File: src/rtl/keypad_scanner.sv
// Row-scanned key matrix reader with whole-frame debounce, feeding sanitize_buttons.
// Build option: define KEYPAD_GHOST_REJECT_EN to discard frames showing the matrix ghost pattern.

package calc_pkg;
    // Declared MSB-first so that packed bit i equals matrix frame index i.
    typedef struct packed {
        logic num_0;
        logic num_9;
        logic num_8;
        logic num_7;
        logic num_6;
        logic num_5;
        logic num_4;
        logic num_3;
        logic num_2;
        logic num_1;
        logic dot;
        logic op_eq;
        logic op_add;
        logic op_sub;
        logic op_mul;
        logic op_div;
        logic op_sqrt;
        logic op_percent;
        logic mem_add;
        logic mem_sub;
        logic mem_rc;
        logic off;
        logic on;
    } buttons_t;
endpackage

module keypad_scanner #(
    parameter int NUM_ROWS       = 5,
    parameter int NUM_COLS       = 5,
    parameter int SETTLE_CYCLES  = 4,
    parameter int DEBOUNCE_SCANS = 3
) (
    input  logic                clk_i,
    input  logic                rst_ni,
    input  logic                enable_i,
    input  logic [NUM_COLS-1:0] col_i,
    output logic [NUM_ROWS-1:0] row_o,
    output calc_pkg::buttons_t  buttons_o,
    output logic                scan_done_o,
    output logic                ghost_o
);
    localparam int FRAME_W = NUM_ROWS * NUM_COLS;
    localparam int MAP_W   = $bits(calc_pkg::buttons_t);
    localparam int PAD_W   = (FRAME_W > MAP_W) ? FRAME_W : MAP_W;
    localparam int ROW_W   = (NUM_ROWS > 1) ? $clog2(NUM_ROWS) : 1;
    localparam int SET_W   = $clog2(SETTLE_CYCLES);
    localparam int STB_W   = $clog2(DEBOUNCE_SCANS);
    localparam logic [ROW_W-1:0] ROW_LAST = ROW_W'(NUM_ROWS - 1);
    localparam logic [SET_W-1:0] SET_LAST = SET_W'(SETTLE_CYCLES - 1);
    localparam logic [STB_W-1:0] STB_LAST = STB_W'(DEBOUNCE_SCANS - 1);

    typedef enum logic [1:0] {
        ST_IDLE   = 2'd0,
        ST_DRIVE  = 2'd1,
        ST_COMMIT = 2'd2
    } state_e;

    // Positions beyond the button set are zero-padded or dropped here.
    function automatic calc_pkg::buttons_t map_frame(input logic [FRAME_W-1:0] f);
        logic [PAD_W-1:0] pad;
        pad = PAD_W'(f);
        return calc_pkg::buttons_t'(pad[MAP_W-1:0]);
    endfunction

`ifdef KEYPAD_GHOST_REJECT_EN
    function automatic logic is_ghost(input logic [FRAME_W-1:0] f);
        logic hit;
        hit = 1'b0;
        for (int a = 0; a < NUM_ROWS; a++) begin
            for (int b = a + 32'sd1; b < NUM_ROWS; b++) begin
                if ($countones(f[a*NUM_COLS +: NUM_COLS] & f[b*NUM_COLS +: NUM_COLS]) >= 32'sd2) begin
                    hit = 1'b1;
                end else begin
                    hit = hit;
                end
            end
        end
        return hit;
    endfunction
`endif

    state_e               state_q,   state_d;
    logic [ROW_W-1:0]     row_q,     row_d;
    logic [SET_W-1:0]     settle_q,  settle_d;
    logic [FRAME_W-1:0]   frame_q,   frame_d;
    logic [FRAME_W-1:0]   last_q,    last_d;
    logic [STB_W-1:0]     stable_q,  stable_d;
    calc_pkg::buttons_t   buttons_q, buttons_d;
    logic [NUM_ROWS-1:0]  rows_q,    rows_d;
    logic                 done_q,    done_d;
    logic                 ghost_q,   ghost_d;
    logic [FRAME_W-1:0]   frame_cap_s;

    // Current frame with the driven row's slice replaced by the live column sense.
    always_comb begin
        frame_cap_s = frame_q;
        for (int r = 0; r < NUM_ROWS; r++) begin
            if (row_q == ROW_W'(r)) begin
                frame_cap_s[r*NUM_COLS +: NUM_COLS] = ~col_i;
            end else begin
                frame_cap_s[r*NUM_COLS +: NUM_COLS] = frame_q[r*NUM_COLS +: NUM_COLS];
            end
        end
    end

    // Scan sequencing, debounce and next values of all registered outputs.
    always_comb begin
        state_d   = state_q;
        row_d     = row_q;
        settle_d  = settle_q;
        frame_d   = frame_q;
        last_d    = last_q;
        stable_d  = stable_q;
        buttons_d = buttons_q;
        rows_d    = '1;
        done_d    = 1'b0;
        ghost_d   = 1'b0;
        case (state_q)
            ST_IDLE: begin
                if (enable_i) begin
                    state_d  = ST_DRIVE;
                    row_d    = '0;
                    settle_d = '0;
                end else begin
                    state_d  = ST_IDLE;
                end
            end
            ST_DRIVE: begin
                if (!enable_i) begin
                    // Clearing last_frame too makes a resumed scan earn a full debounce run.
                    state_d  = ST_IDLE;
                    frame_d  = '0;
                    last_d   = '0;
                    stable_d = '0;
                end else if (settle_q == SET_LAST) begin
                    frame_d = frame_cap_s;
                    if (row_q == ROW_LAST) begin
                        state_d = ST_COMMIT;
                        done_d  = 1'b1;
`ifdef KEYPAD_GHOST_REJECT_EN
                        ghost_d = is_ghost(frame_cap_s);
`endif
                    end else begin
                        row_d    = row_q + 1'b1;
                        settle_d = '0;
                    end
                end else begin
                    settle_d = settle_q + 1'b1;
                end
            end
            ST_COMMIT: begin
                if (ghost_q) begin
                    last_d = last_q;
                end else if (frame_q == last_q) begin
                    if (stable_q != STB_LAST) begin
                        stable_d = stable_q + 1'b1;
                    end else begin
                        stable_d = STB_LAST;
                    end
                    if (stable_d == STB_LAST) begin
                        buttons_d = map_frame(frame_q);
                    end else begin
                        buttons_d = buttons_q;
                    end
                end else begin
                    last_d   = frame_q;
                    stable_d = '0;
                end
                if (enable_i) begin
                    state_d  = ST_DRIVE;
                    row_d    = '0;
                    settle_d = '0;
                end else begin
                    state_d  = ST_IDLE;
                end
            end
            default: begin
                state_d = ST_IDLE;
            end
        endcase
        if (state_d == ST_DRIVE) begin
            rows_d[row_d] = 1'b0;
        end else begin
            rows_d = '1;
        end
    end

    // State and output registers with synchronous active-low reset.
    always_ff @(posedge clk_i) begin
        if (!rst_ni) begin
            state_q   <= ST_IDLE;
            row_q     <= '0;
            settle_q  <= '0;
            frame_q   <= '0;
            last_q    <= '0;
            stable_q  <= '0;
            buttons_q <= '0;
            rows_q    <= '1;
            done_q    <= 1'b0;
            ghost_q   <= 1'b0;
        end else begin
            state_q   <= state_d;
            row_q     <= row_d;
            settle_q  <= settle_d;
            frame_q   <= frame_d;
            last_q    <= last_d;
            stable_q  <= stable_d;
            buttons_q <= buttons_d;
            rows_q    <= rows_d;
            done_q    <= done_d;
            ghost_q   <= ghost_d;
        end
    end

    assign row_o       = rows_q;
    assign buttons_o   = buttons_q;
    assign scan_done_o = done_q;
    assign ghost_o     = ghost_q;

endmodule

File: config.mk
export PLATFORM = ihp-sg13g2
export DESIGN_NAME = keypad_scanner
export DESIGN_NICKNAME = d
export VERILOG_FILES = /design/src/rtl/keypad_scanner.sv
export SDC_FILE = /design/constraint.sdc
export NUM_CORES = 1
export LEC_CHECK = 0
export CAP_MARGIN = 20
export CORE_AREA = 24 24 124 167
export CTS_CLUSTER_SIZE = 5
export DETAILED_ROUTE_END_ITERATION = 10
export DIE_AREA = 0 0 148 191
export DONT_BUFFER_PORTS = 1
export GPL_TIMING_DRIVEN = 0
export PLACE_DENSITY = 0.9
export SLEW_MARGIN = 20
export SYNTH_ARGS = -nofsm -noshare
export SYNTH_HDL_FRONTEND = slang
export SYNTH_SLANG_ARGS = --single-unit
File: constraint.sdc
create_clock -name clk_i -period 1.7 [get_ports clk_i]
set_input_delay 0.17 -clock clk_i [delete_from_list [all_inputs] [get_ports clk_i]]
set_output_delay 0.17 -clock clk_i [all_outputs]
set_load 0.03 [all_outputs]
* Word-level counts from Yosys, hierarchy flattened
Cells that the tools add are included.
Operators by class: equality and inequality tests 22, magnitude comparators 2, shift operators 0, $add $sub $neg 3, bitwise operators 2, reduce and logical (&&, ||, !) cells 17, divide/modulo/power cells 0, $mul 0, multiplexer cells 34
Operators with widths (number):
- $mux 25 | 4
- $pmux 25 s2 | 1
- $eq 25x25->1 | 1
- $mux 5 | 5
- $mux 2 | 12
- $reduce_and 3->1 | 7
- $ne 2x1->1 const B | 7
- $mux 3 | 4
- $pmux 2 s2 | 3
- $not 5->5 | 2
- $ne 2x2->1 const B | 4
- $reduce_and 4->1 | 2
- $eq 2x2->1 const B | 3
- $eq 3x2->1 const B | 2
- $pmux 3 s2 | 1
- $add 2x1->2 const B | 2
- $eq 2x1->1 const B | 2
- $lt 3x4->1 const B | 1
- $reduce_and 2->1 | 2
- $reduce_bool 2->1 | 2
- $add 3x1->3 const B | 1
- $demux 1 s3 | 1
- $eq 3x1->1 const B | 1
- $eq 3x3->1 const B | 1
- other kinds (7) | 9
Storage, ports and cells: output and inout bits 30, bits in read-only memories 0, memories 0, bits in latches 0, register bits after elaboration 88, input port bits 8, memory bits (writable) 0, logic and storage cells 115

* Depth between registers and ports, before layout
Gate-level depths: netlist of the first run.
depth in word-level cells 10, gate-level depth with buffers 9, depth with buffers taken out 5

* Least setup slack after synthesis of the first run
OpenSTA, ideal clock, no wires.
path type register to register, start point register state_q[1], end point register buttons_q (netlist bit buttons_o[0]), required time 1.582 ns, period minus slack after synthesis 1.249 ns, path buffers 3, data arrival time 1.131 ns, path slack 0.451 ns, setup time 0.118 ns, stages on the path, launching flop included 9, cell sequence dfrbpq_1 > nor2b_2 > buf_8 > and4_1 > and4_1 > nand4_1 > buf_4 > buf_8 > mux2_1
Between the ends: cells in the longest elaborated chain, start to end 2
RTL lines:
- start: declaration | line 88 | state_e state_q, state_d;
- start signal: assignment | line 208 | state_q <= state_d;
- $eq 2x2->1 | line 124 | case (state_q)
- $reduce_and 3->1 (no line)
- end signal: assignment | line 214 | buttons_q <= buttons_d;
- end: declaration | line 94 | calc_pkg::buttons_t buttons_q, buttons_d;
No other way between the ends. A chain may end at the register's enable or synchronous reset.

* Worst setup path after layout of the first run
start point register state_q[1], end point register buttons_q (netlist bit buttons_o[10])
Same word-level chain as after synthesis.

==> results of run 1 <==
-- registers in the layout, summed over array words and instances, names as in the netlist, 2 cells and up --
signal and cells:
state_q 2, frame_q 25, row_q 3, buttons_o 23
settle_q 2, row_o 5, last_q 25, stable_q 2
-- worst max-delay path, cell delays in order, from the launching register on --
cell      delay [ns]
dfrbpq_1        0.21
nor2b_2         0.13
buf_8           0.08
buf_4           0.11
and4_1          0.18
and4_1          0.20
nand4_1         0.12
buf_4           0.13
buf_8           0.08
buf_4           0.10
mux2_1          0.15
-- cell usage in the layout (no fill, tap or decap), types with 4 or more instances in the layout --
master and instances:
inv_1 42, nor2b_1 5, nand4_1 6, nor3_1 4
buf_8 4, nand2b_1 13, and2_1 70, buf_1 44
a21oi_1 18, dfrbpq_1 88, xor2_1 18, mux2_1 41
o21ai_1 53, nand3_1 10, xnor2_1 8, buf_2 9
tiehi 88, buf_4 8, or2_1 6, nand2_1 26
nor2_1 30, nand3b_1 4, and4_1 4, buf_16 16
nor4_1 7
-- worst max path at each step --
stage | start | depth (start not counted) | endpoint | slack, ns
after global placement | state_q[1] | 8 | buttons_o[7] | 0.32
after global routing | state_q[1] | 10 | last_q[2] | 0.03
after floorplan | state_q[1] | 8 | buttons_o[0] | 0.45
after CTS | state_q[1] | 10 | buttons_o[2] | 0.02
final | state_q[1] | 10 | buttons_o[10] | 0.09
after detailed placement | state_q[1] | 10 | buttons_o[10] | -0.13
-- final cells by class --
type	count	area [µm²]	area share
Buffer	37	365	0.0361
Inverter	34	185	0.0183
Multi-Input combinational cell	337	3580	0.354
Clock buffer	17	749	0.0742
Timing Repair Buffer	27	223	0.0221
Tie cell	89	646	0.0639
Clock inverter	8	43.5	0.00431
Sequential cell	88	4310	0.427
-- per-layer routing --
layer,routed length (µm),up-vias,share of wire
Metal5,27,-,0.0016
Metal4,1650,5,0.098
Metal3,5940,232,0.35
Metal2,9210,1720,0.55
Metal1,-,1900,-
-- timing repair --
item / 4_1_cts / 5_1_grt
setup buffers: 0 / 2
pin swaps: 0 / 1
gates resized for setup: 3 / 8
endpoints found under the setup margin: 28 / 33
-- kinds of logic (layout without fill, tap and decap cells) --
logic type | after synthesis | count (layout) | synth area share
muxes | 41 | 41 | 0.0880
and+or+nand+nor | 195 | 195 | 0.209
AOI/OAI and AO/OA | 75 | 75 | 0.0825
other | 2 | 89 | 0.00172
DFF | 88 | 88 | 0.510
buffers and inverters | 71 | 123 | 0.0642
xor gates and xnor gates | 26 | 26 | 0.0447
-- power groups by stage --
stage               sequential, mW  clock (mW)  combinational, mW
floorplan                     2.82           0             0.0683
global placement              2.82           0             0.0875
detailed placement            2.82           0             0.0987
CTS                           2.79        2.09             0.0997
global route                  2.79        2.17              0.121
finish                        2.79        2.07              0.108
==> qor.yml, run 1 <==
power_and_ir_drop:
  leakagePower_nw: 311
  power.internal_mw: 4.24
  power.total_mw: 4.97
  p_sw_frac: 0.148
  switchingPower_mw: 0.735
  pwr_density_cell_mw_per_mm2: 492
  pwr-share-seq: 0.562
  p_comb_frac: 0.022
  clkPwrFrac: 0.416
  ir_drop_v: 0.00409
critical_path:
  timing.rr.start: "state_q[1]"
  start_kind: "flip-flop"
  required_ns: 1.88
  cp_max_fo: 8
  reg2reg_to: "buttons_o[10]"
  r2r_cells: 10
  arrival_ns: 1.79
  path_class: "reg -> reg"
  endpoint_kind: "flip-flop"
  reg2reg_slack_ns: 0.09
sta:
  period_share: 0.947
  max_freq_ghz: 0.621
  max-slew-margin-rel: 0.884
  drv_fanout: 1
  rsz0062_at_grt: "false"
  finalSetupViolCount: 0
  worst_hold_slack_ns: 0.100
  worst_pin_slew_ns: 0.290
  finalHoldViolCount: 0
  finalSetupTns_ns: 0
  setup_ws_ns: 0.0900
  slew_viol_final: 0
  finalClockSkew_ns: 0.00669
  fin_crit_ns: 1.61
floorplanning:
  tapCellCount: 0
  die_width_um: 148
  core-area_mm2: 0.0140
  start_util: 0.605
  die_h_um: 191
  rows: 37
  dieArea_mm2: 0.0283
  num_io_pins: 38
routing:
  dr.pass1.iters: 4
  ant_nets: 0
  drc: 0
  vias: 3857
  routedWlPerCell_um: 26.4
  first_iter_violations: 273
  totalWireLength_um: 16800
  viasPerCell: 6.05
synthesis:
  netlist.area_leader.share: 0.510
  synth_area_leaders: "dfrbpq_1 51%, mux2_1 8.8%, and2_1 7.5%"
  yosysWarnings: 1
  synth_common_cells: "88 x dfrbpq_1, 70 x and2_1, 53 x o21ai_1"
  yosysMostFrequentCell: "dfrbpq_1"
  syn_area_mm2: 0.00845
  ys_seq_area_frac: 0.510
  synthDistinctLibCells: 34
  synth_area_leader_cell: "dfrbpq_1"
  syn_avg_cell_area_um2: 17.0
  synth_cells: 498
  ys.flop_type: "dfrbpq_1"
  ys_ff_latch: 88
cells_and_area:
  fill_cells: 600
  area_growth_pct: 19.6
  postLayoutCoreUtil: 0.724
  drive_gt1_frac: 0.0659
  nets: 639
  diodes: 0
  final_cells: 637
  fin_area_mm2: 0.0101
cts:
  clock_sinks: 88
  cts_buffer_depth: 2
  cts_max_level: 4
  insertion_delay_ns: 0.30
  cts_hold_buf: 0
  root_buffer: "buf_8"
  numCtsBuffers: 17
  path_clk_slew_ns: 0.03
  tritoncts: "built"
grt:
  grt_start_max_net_pins: 17
  gr-max-usage-layer: "Metal2"
  antenna_found_initial: 0
  first_global_vias: 3809
  grt_first_pass_wirelength_um: 26400
  grt_use_metal4: 0.00665
  globalRouteOverflowTotal: 0
  grtUsageTotal: 0.0859
  metal2_usage: 0.246
  use_metal3: 0.108
min_path:
  whs_path_depth: 3
  hold_start: "enable_i"
  min_to: "settle_q[0]"
  hold_class: "in -> reg"
placed_design:
  routabilityCongestion: 0.504
  dpl.hpwl_um: 13100
  dpl.cell_count: 610
  io_buffers: 0
  pre_cts_ws_ns: -0.131
  post_dp_cell_area_mm2: 0.00926
status:
  violations: "max-fanout violations"
  status: "complete, but fails checks"
flow_run:
  cap_violations: 0
Note: power is estimated with default switching activity, not from simulation.
==> run 2: changes to the inputs <==
--- a/config.mk
+++ b/config.mk
@@ -6,13 +6,13 @@
 export NUM_CORES = 1
 export LEC_CHECK = 0
 export CAP_MARGIN = 20
-export CORE_AREA = 24 24 124 167
+export CORE_AREA = 24 24 126 169
 export CTS_CLUSTER_SIZE = 5
 export DETAILED_ROUTE_END_ITERATION = 10
-export DIE_AREA = 0 0 148 191
+export DIE_AREA = 0 0 150 193
 export DONT_BUFFER_PORTS = 1
 export GPL_TIMING_DRIVEN = 0
-export PLACE_DENSITY = 0.9
+export PLACE_DENSITY = 0.88
 export SLEW_MARGIN = 20
 export SYNTH_ARGS = -nofsm -noshare
 export SYNTH_HDL_FRONTEND = slang
==> run 2 against run 1 <==
Effect of this change:
- the flow still finishes with violations (max-fanout violations)
- clock skew increased by 0.0021 ns
- sequential power about the same
- utilization decreased by 1.3 points
- critical path type unchanged
- via count decreased by 1.7%
- first-iteration DRC count increased by 12%
- register-to-register slack got worse by 0.03 ns
- worst setup slack got worse by 0.031 ns
- critical endpoint is now buttons_o[19]
- sequential share of layout area about the same
- die area increased by 2.4%
==> qor.yml, run 2 (synthesis gave the netlist of run 1 again) <==
cells_and_area:
  mostFrequentLayoutCells: "88 x dfrbpq_1, 88 x tiehi, 70 x and2_1, 53 x o21ai_1, 45 x buf_1"
  drive_gt1_frac: 0.0674  # +0.00146
  area_growth_pct: 19.7  # about the same
  final_cells: 638  # +0.16%
  diodes: 0  # unchanged
  nets: 640  # +0.16%
cts:
  numCtsBuffers: 17  # unchanged
  root_buffer: "buf_8"
  cts_max_level: 4  # unchanged
  tritoncts: "built"
  clock_sinks: 88  # unchanged
  cts_buffer_depth: 2  # unchanged
  path_clk_slew_ns: 0.03  # about the same
  insertion_delay_ns: 0.30  # about the same
critical_path:
  path_class: "reg -> reg"
  timing.rr.start: "state_q[1]"
  r2r_cells: 10  # unchanged
  cp_max_fo: 8  # unchanged
  crit_path_start: "state_q[1]"
  endpoint_kind: "flip-flop"
  arrival_ns: 1.82  # +0.03 ns
  start_kind: "flip-flop"
  required_ns: 1.88  # about the same
placed_design:
  dpl.cell_count: 610  # unchanged
  pre_cts_ws_ns: -0.123  # +0.00790 ns
  routabilityCongestion: 0.495  # -1.7%
  dpl.hpwl_um: 12600  # -4.3%
  io_buffers: 0  # unchanged
routing:
  ant_nets: 0  # unchanged
  first_iter_violations: 306  # +12%
  vias: 3791  # -1.7%
  viasPerCell: 5.94  # -1.9%
  routedWlPerCell_um: 25.2  # -4.5%
  totalWireLength_um: 16100  # -4.3%
  dr.pass1.iters: 4  # unchanged
  drc: 0  # unchanged
min_path:
  whs_path_depth: 3  # unchanged
  hold_start: "enable_i"
  hold_class: "in -> reg"
status:
  status: "complete, but fails checks"
  violations: "max-fanout violations"
grt:
  gr-max-usage-layer: "Metal2"
  grt_first_pass_wirelength_um: 25300  # -4.1%
  grt_start_max_net_pins: 17  # unchanged
  grtUsageTotal: 0.0797  # -0.00614
  metal2_usage: 0.225  # -0.0209
  antenna_found_initial: 0  # unchanged
  use_metal3: 0.106  # -0.00190
  grt_use_metal4: 0.00174  # -0.00490
  globalRouteOverflowTotal: 0  # unchanged
  first_global_vias: 3717  # -2.4%
sta:
  worst_pin_slew_ns: 0.277  # -0.0129 ns
  period_share: 0.965  # +0.0182
  worst_hold_slack_ns: 0.110  # +0.00953 ns
  finalClockSkew_ns: 0.00875  # +0.00206 ns
  slew_viol_final: 0  # unchanged
  finalSetupViolCount: 0  # unchanged
  max-slew-margin-rel: 0.889  # +0.00516
  max_freq_ghz: 0.609  # -1.9%
  drv_fanout: 1  # unchanged
  fin_crit_ns: 1.64  # +0.0309 ns
  finalHoldViolCount: 0  # unchanged
  setup_ws_ns: 0.0591  # -0.0309 ns
floorplanning:
  rows: 37  # unchanged
  tapCellCount: 0  # unchanged
  dieArea_mm2: 0.0290  # +2.4%
  start_util: 0.594  # -0.0114
  die_h_um: 193  # +1.0%
  die_width_um: 150  # +1.4%
  core-area_mm2: 0.0142  # +1.9%
  num_io_pins: 38  # unchanged
power_and_ir_drop:
  pwr_density_cell_mw_per_mm2: 491  # -0.27%
  ir_drop_v: 0.00382  # -6.7%
  leakagePower_nw: 325  # +4.5%
flow_run:
  cap_violations: 0  # unchanged
-- run 2: per-layer routing --
metal	vias to the layer above	part of all wire	routed length, µm
Metal2	1701	0.55	8900
Metal4	0	0.069	1120
Metal3	191	0.38	6070
Metal1	1899	-	-
Metal5	-	0	0
-- run 2: final timing paths --
| kind | slack (ns) | end |
|---|---|---|
| max | 0.06 | buttons_o[19] |
| min | 0.11 | settle_q[0] |
| max reg2reg | 0.06 | buttons_o[19] |
| min reg2reg | 0.31 | last_q[8] |
-- run 2: layout make-up --
cell class / instances / area (µm²)
clock buffers: 17 / 749
repair buffers: 28 / 225
tie cells: 89 / 646
fillers: 633 / 4120
flip-flops and latches: 88 / 4310
plain buffers: 37 / 359
multi-input cells: 337 / 3590
inverters: 34 / 185
clock inverters: 8 / 43.5
-- run 2: critical path: stages, from the launching register on --
cell      delay [ns]
dfrbpq_1        0.21
nor2b_2         0.13
buf_8           0.08
buf_4           0.11
and4_1          0.18
and4_1          0.19
nand4_1         0.12
buf_4           0.13
buf_8           0.08
buf_2           0.13
mux2_1          0.15
-- run 2: where the power goes --
group | total, mW | switching (mW) | internal (mW)
combinational | 0.104 | 0.0804 | 0.0237
clock | 2.06 | 0.643 | 1.42
sequential | 2.79 | 0.00290 | 2.79
-- run 2: repair_timing --
action                     4_1_cts  5_1_grt
setup buffers                    0        3
setup endpoints to repair       29       32
hold buffers                     0        0
gates resized for setup          3        7
-- run 2: per-stage QoR --
step	power, mW	cell area, µm²	util	setup TNS [ns]
global placement	2.91	9080	0.638	0
finish	4.96	10100	0.710	0
floorplan	2.89	9080	-	0
global route	5.08	10100	0.710	-0.0113
detailed placement	2.92	9260	0.651	-1.43
CTS	4.98	10100	0.707	0
==> run 3: changes to the inputs <==
--- a/config.mk
+++ b/config.mk
@@ -5,14 +5,15 @@
 export SDC_FILE = /design/constraint.sdc
 export NUM_CORES = 1
 export LEC_CHECK = 0
+export ABC_AREA = 1
 export CAP_MARGIN = 20
-export CORE_AREA = 24 24 126 169
+export CORE_AREA = 24 24 129 173
 export CTS_CLUSTER_SIZE = 5
 export DETAILED_ROUTE_END_ITERATION = 10
-export DIE_AREA = 0 0 150 193
+export DIE_AREA = 0 0 153 197
 export DONT_BUFFER_PORTS = 1
 export GPL_TIMING_DRIVEN = 0
-export PLACE_DENSITY = 0.88
+export PLACE_DENSITY = 0.87
 export SLEW_MARGIN = 20
 export SYNTH_ARGS = -nofsm -noshare
 export SYNTH_HDL_FRONTEND = slang
==> run 3 against run 2 <==
Effect of this change:
- synthesized cell count grew 17%
- die area grew 4.1%
- sequential cell count is the same
- the flow still finishes with violations (max-fanout violations)
- largest cell class unchanged
- final area grew 4.2%
- critical path depth grew 5
- cell count grew 13%
- via count grew 4.8%
- global-route usage shrank 0.14 points
==> qor.yml, run 3 <==
placed_design:
  io_buffers: 0  # unchanged
  dpl.cell_count: 693  # +14%
  dpl.hpwl_um: 13100  # +4.6%
  routabilityCongestion: 0.508  # +2.5%
floorplanning:
  core-area_mm2: 0.0150  # +5.6%
  start_util: 0.594  # about the same
  dieArea_mm2: 0.0301  # +4.1%
  rows: 38  # +2.7%
  die_width_um: 153  # +2.0%
  die_h_um: 197  # +2.1%
  tapCellCount: 0  # unchanged
  num_io_pins: 38  # unchanged
synthesis:
  ys.flop_type: "dfrbpq_1"
  syn_area_mm2: 0.00893  # +5.6%
  netlist.area_leader.share: 0.483  # -0.0273
  synthDistinctLibCells: 30  # -12%
  syn_avg_cell_area_um2: 15.3  # -9.9%
  synth_area_leader_cell: "dfrbpq_1"
  synth_common_cells: "129 x nand2_1, 88 x dfrbpq_1, 62 x nor2_2"
  yosysWarnings: 1  # unchanged
  ys_ff_latch: 88  # unchanged
  synth_area_leaders: "dfrbpq_1 48%, nand2_1 10%, nor2_2 7.6%"
  yosysMostFrequentCell: "nand2_1"
  synth_cells: 584  # +17%
  ys_seq_area_frac: 0.483  # -0.0273
cts:
  tritoncts: "built"
  post-cts-setup-buffer-count: 0  # unchanged
  cts_max_level: 4  # unchanged
  root_buffer: "buf_8"
  path_clk_slew_ns: 0.03  # about the same
  clock_sinks: 88  # unchanged
  numCtsBuffers: 17  # unchanged
  insertion_delay_ns: 0.30  # about the same
  cts_buffer_depth: 2  # unchanged
cells_and_area:
  final_cells: 719  # +13%
  nets: 721  # +13%
  area_growth_pct: 18.1
  fill_cells: 692  # +9.3%
  mostFrequentLayoutCells: "129 x nand2_1, 88 x tiehi, 87 x dfrbpq_1, 62 x nor2_2, 52 x nand3_1"
  drive_gt1_frac: 0.252  # +0.184
  regArea_mm2: 0.00431  # about the same
  multiInputGateArea_mm2: 0.00379  # +5.6%
  diodes: 0  # unchanged
  final_common_cell: "nand2_1"
power_and_ir_drop:
  power.internal_mw: 4.26  # +0.51%
  switchingPower_mw: 0.758  # +4.5%
  p_comb_frac: 0.029  # +0.008
  pwr-share-seq: 0.559  # -0.004
  pwr_density_cell_mw_per_mm2: 476  # -3.0%
  clkPwrFrac: 0.412  # -0.004
  leakagePower_nw: 350  # +7.8%
  power.total_mw: 5.02  # +1.1%
  p_sw_frac: 0.151  # +0.00491
  ir_drop_v: 0.00720  # +88%
grt:
  globalRouteOverflowTotal: 0  # unchanged
  gr-max-usage-layer: "Metal2"
  grt_first_pass_wirelength_um: 26300  # +4.0%
  first_global_vias: 3941  # +6.0%
  antenna_found_initial: 0  # unchanged
  use_metal3: 0.104  # -0.00234
  grt_start_max_net_pins: 17  # unchanged
  grt_use_metal4: 0.00300  # +0.00126
  metal2_usage: 0.221  # -0.00393
  grtUsageTotal: 0.0784  # -0.00139
routing:
  viasPerCell: 5.53  # -7.0%
  vias: 3974  # +4.8%
  routedWlPerCell_um: 23.1  # -8.4%
  dr.pass1.iters: 4  # unchanged
  totalWireLength_um: 16600  # +3.2%
  drc: 0  # unchanged
  ant_nets: 0  # unchanged
  first_iter_violations: 311  # +1.6%
critical_path:
  cp_max_fo: 8  # unchanged
  start_kind: "flip-flop"
  path_class: "reg -> reg"
  reg2reg_to: "last_q[10]"
  crit_end: "last_q[10]"
  timing.rr.start: "frame_q[9]"
  required_ns: 1.87  # about the same
  critPathMostFrequentCell: "nand2_2"
  path_cells: "inv_4 > nand2_1 > nand2_1 > nor2_2 > nand3_1 > nor2_2 > nand2_2 > buf_8 > buf_2 > nand2_2 > buf_8 > buf_16 > buf_2 > nand2_2 > a21oi_2"
  arrival_ns: 1.75  # -0.07 ns
  slowest_stage: "dfrbpq_1"
  crit_path_start: "frame_q[9]"
  reg2reg_slack_ns: 0.12  # +0.06 ns
  cpPeakStageDelay_ns: 0.25  # +0.04 ns
  endpoint_kind: "flip-flop"
  r2r_cells: 15  # +5
status:
  violations: "max-fanout violations"
  status: "complete, but fails checks"
sta:
  finalClockSkew_ns: 0.00736  # -0.00139 ns
  drv_fanout: 1  # unchanged
  rsz0062_at_grt: "false"
  finalSetupViolCount: 0  # unchanged
  finalHoldViolCount: 0  # unchanged
  slew_viol_final: 0  # unchanged
  fin_crit_ns: 1.58  # -0.0629 ns
  max-slew-margin-rel: 0.879  # -0.0110
  worst_pin_slew_ns: 0.305  # +0.0275 ns
  period_share: 0.928  # -0.0370
  max_freq_ghz: 0.634  # +4.0%
flow_run:
  cap_violations: 0  # unchanged
min_path:
  hold_class: "in -> reg"
run 3: worst min-delay path by stage:
stage	start	end	slack (ns)	cells past startpoint
after floorplan	settle_q[1]	settle_q[1]	0.26	2
after global placement	settle_q[1]	settle_q[1]	0.27	2
after detailed placement	last_q[7]	last_q[7]	0.29	2
after CTS	enable_i	state_q[1]	0.0002	2
after global routing	rst_ni	buttons_o[13]	0.006	3
final	rst_ni	buttons_o[13]	0.02	3
run 3: power by group through the flow:
stage          Sequential [mW]  Clock, mW  Combinational (mW)
2_1_floorplan             2.83          0               0.104
3_3_place_gp              2.83          0               0.125
3_5_place_dp              2.83          0               0.136
4_1_cts                   2.80       2.10               0.139
5_1_grt                   2.80       2.19               0.162
6_report                  2.80       2.07               0.146
run 3: repair_timing:
action / CTS / global route
gates resized for setup: 2 / 3
endpoints found under the hold margin: 0 / 2
gates cloned: 0 / 0
hold buffers: 0 / 1
endpoints found under the setup margin: 15 / 18
run 3: metrics by stage:
stage | setup WS, ns | hold WS (ns) | cell area, µm² | TNS [ns] | utilization
after floorplan | 0.584 | 0.265 | 9560 | 0 | -
after global placement | 0.437 | 0.273 | 9560 | 0 | 0.636
after detailed placement | -0.0490 | 0.295 | 9720 | -0.203 | 0.647
after CTS | 0.0143 | 0.000194 | 10500 | 0 | 0.700
after global routing | 0.00459 | 0.00607 | 10500 | 0 | 0.701
final | 0.122 | 0.0235 | 10500 | 0 | 0.701
run 3: layer usage:
metal,wire length [µm],up-vias
Metal4,1160,0
Metal3,6180,149
Metal1,-,2078
Metal5,0,-
Metal2,9270,1747
run 3: cell families after synthesis:
group	count (synthesis)	synth area share
AOI/OAI and AO/OA	64	0.0766
xor gates and xnor gates	8	0.0130
buffers and inverters	82	0.0907
DFF	88	0.483
other	2	0.00163
and+or+nand+nor	340	0.335
run 3: area by class of cell:
cell class              instances  area share
tie cells                      89      0.0613
plain buffers                  27      0.0434
clock buffers                  17      0.0711
clock inverters                 8     0.00413
inverters                      55      0.0334
repair buffers                 23      0.0177
flip-flops and latches         88       0.409
multi-input cells             412       0.360
run 3: critical path: cells and delay by family, from the launching register on:
kind / cells / cell delay [ns]
compound gates: 1 / 0.06
flops: 1 / 0.25
buf+inv: 6 / 0.56
simple gates: 8 / 0.58
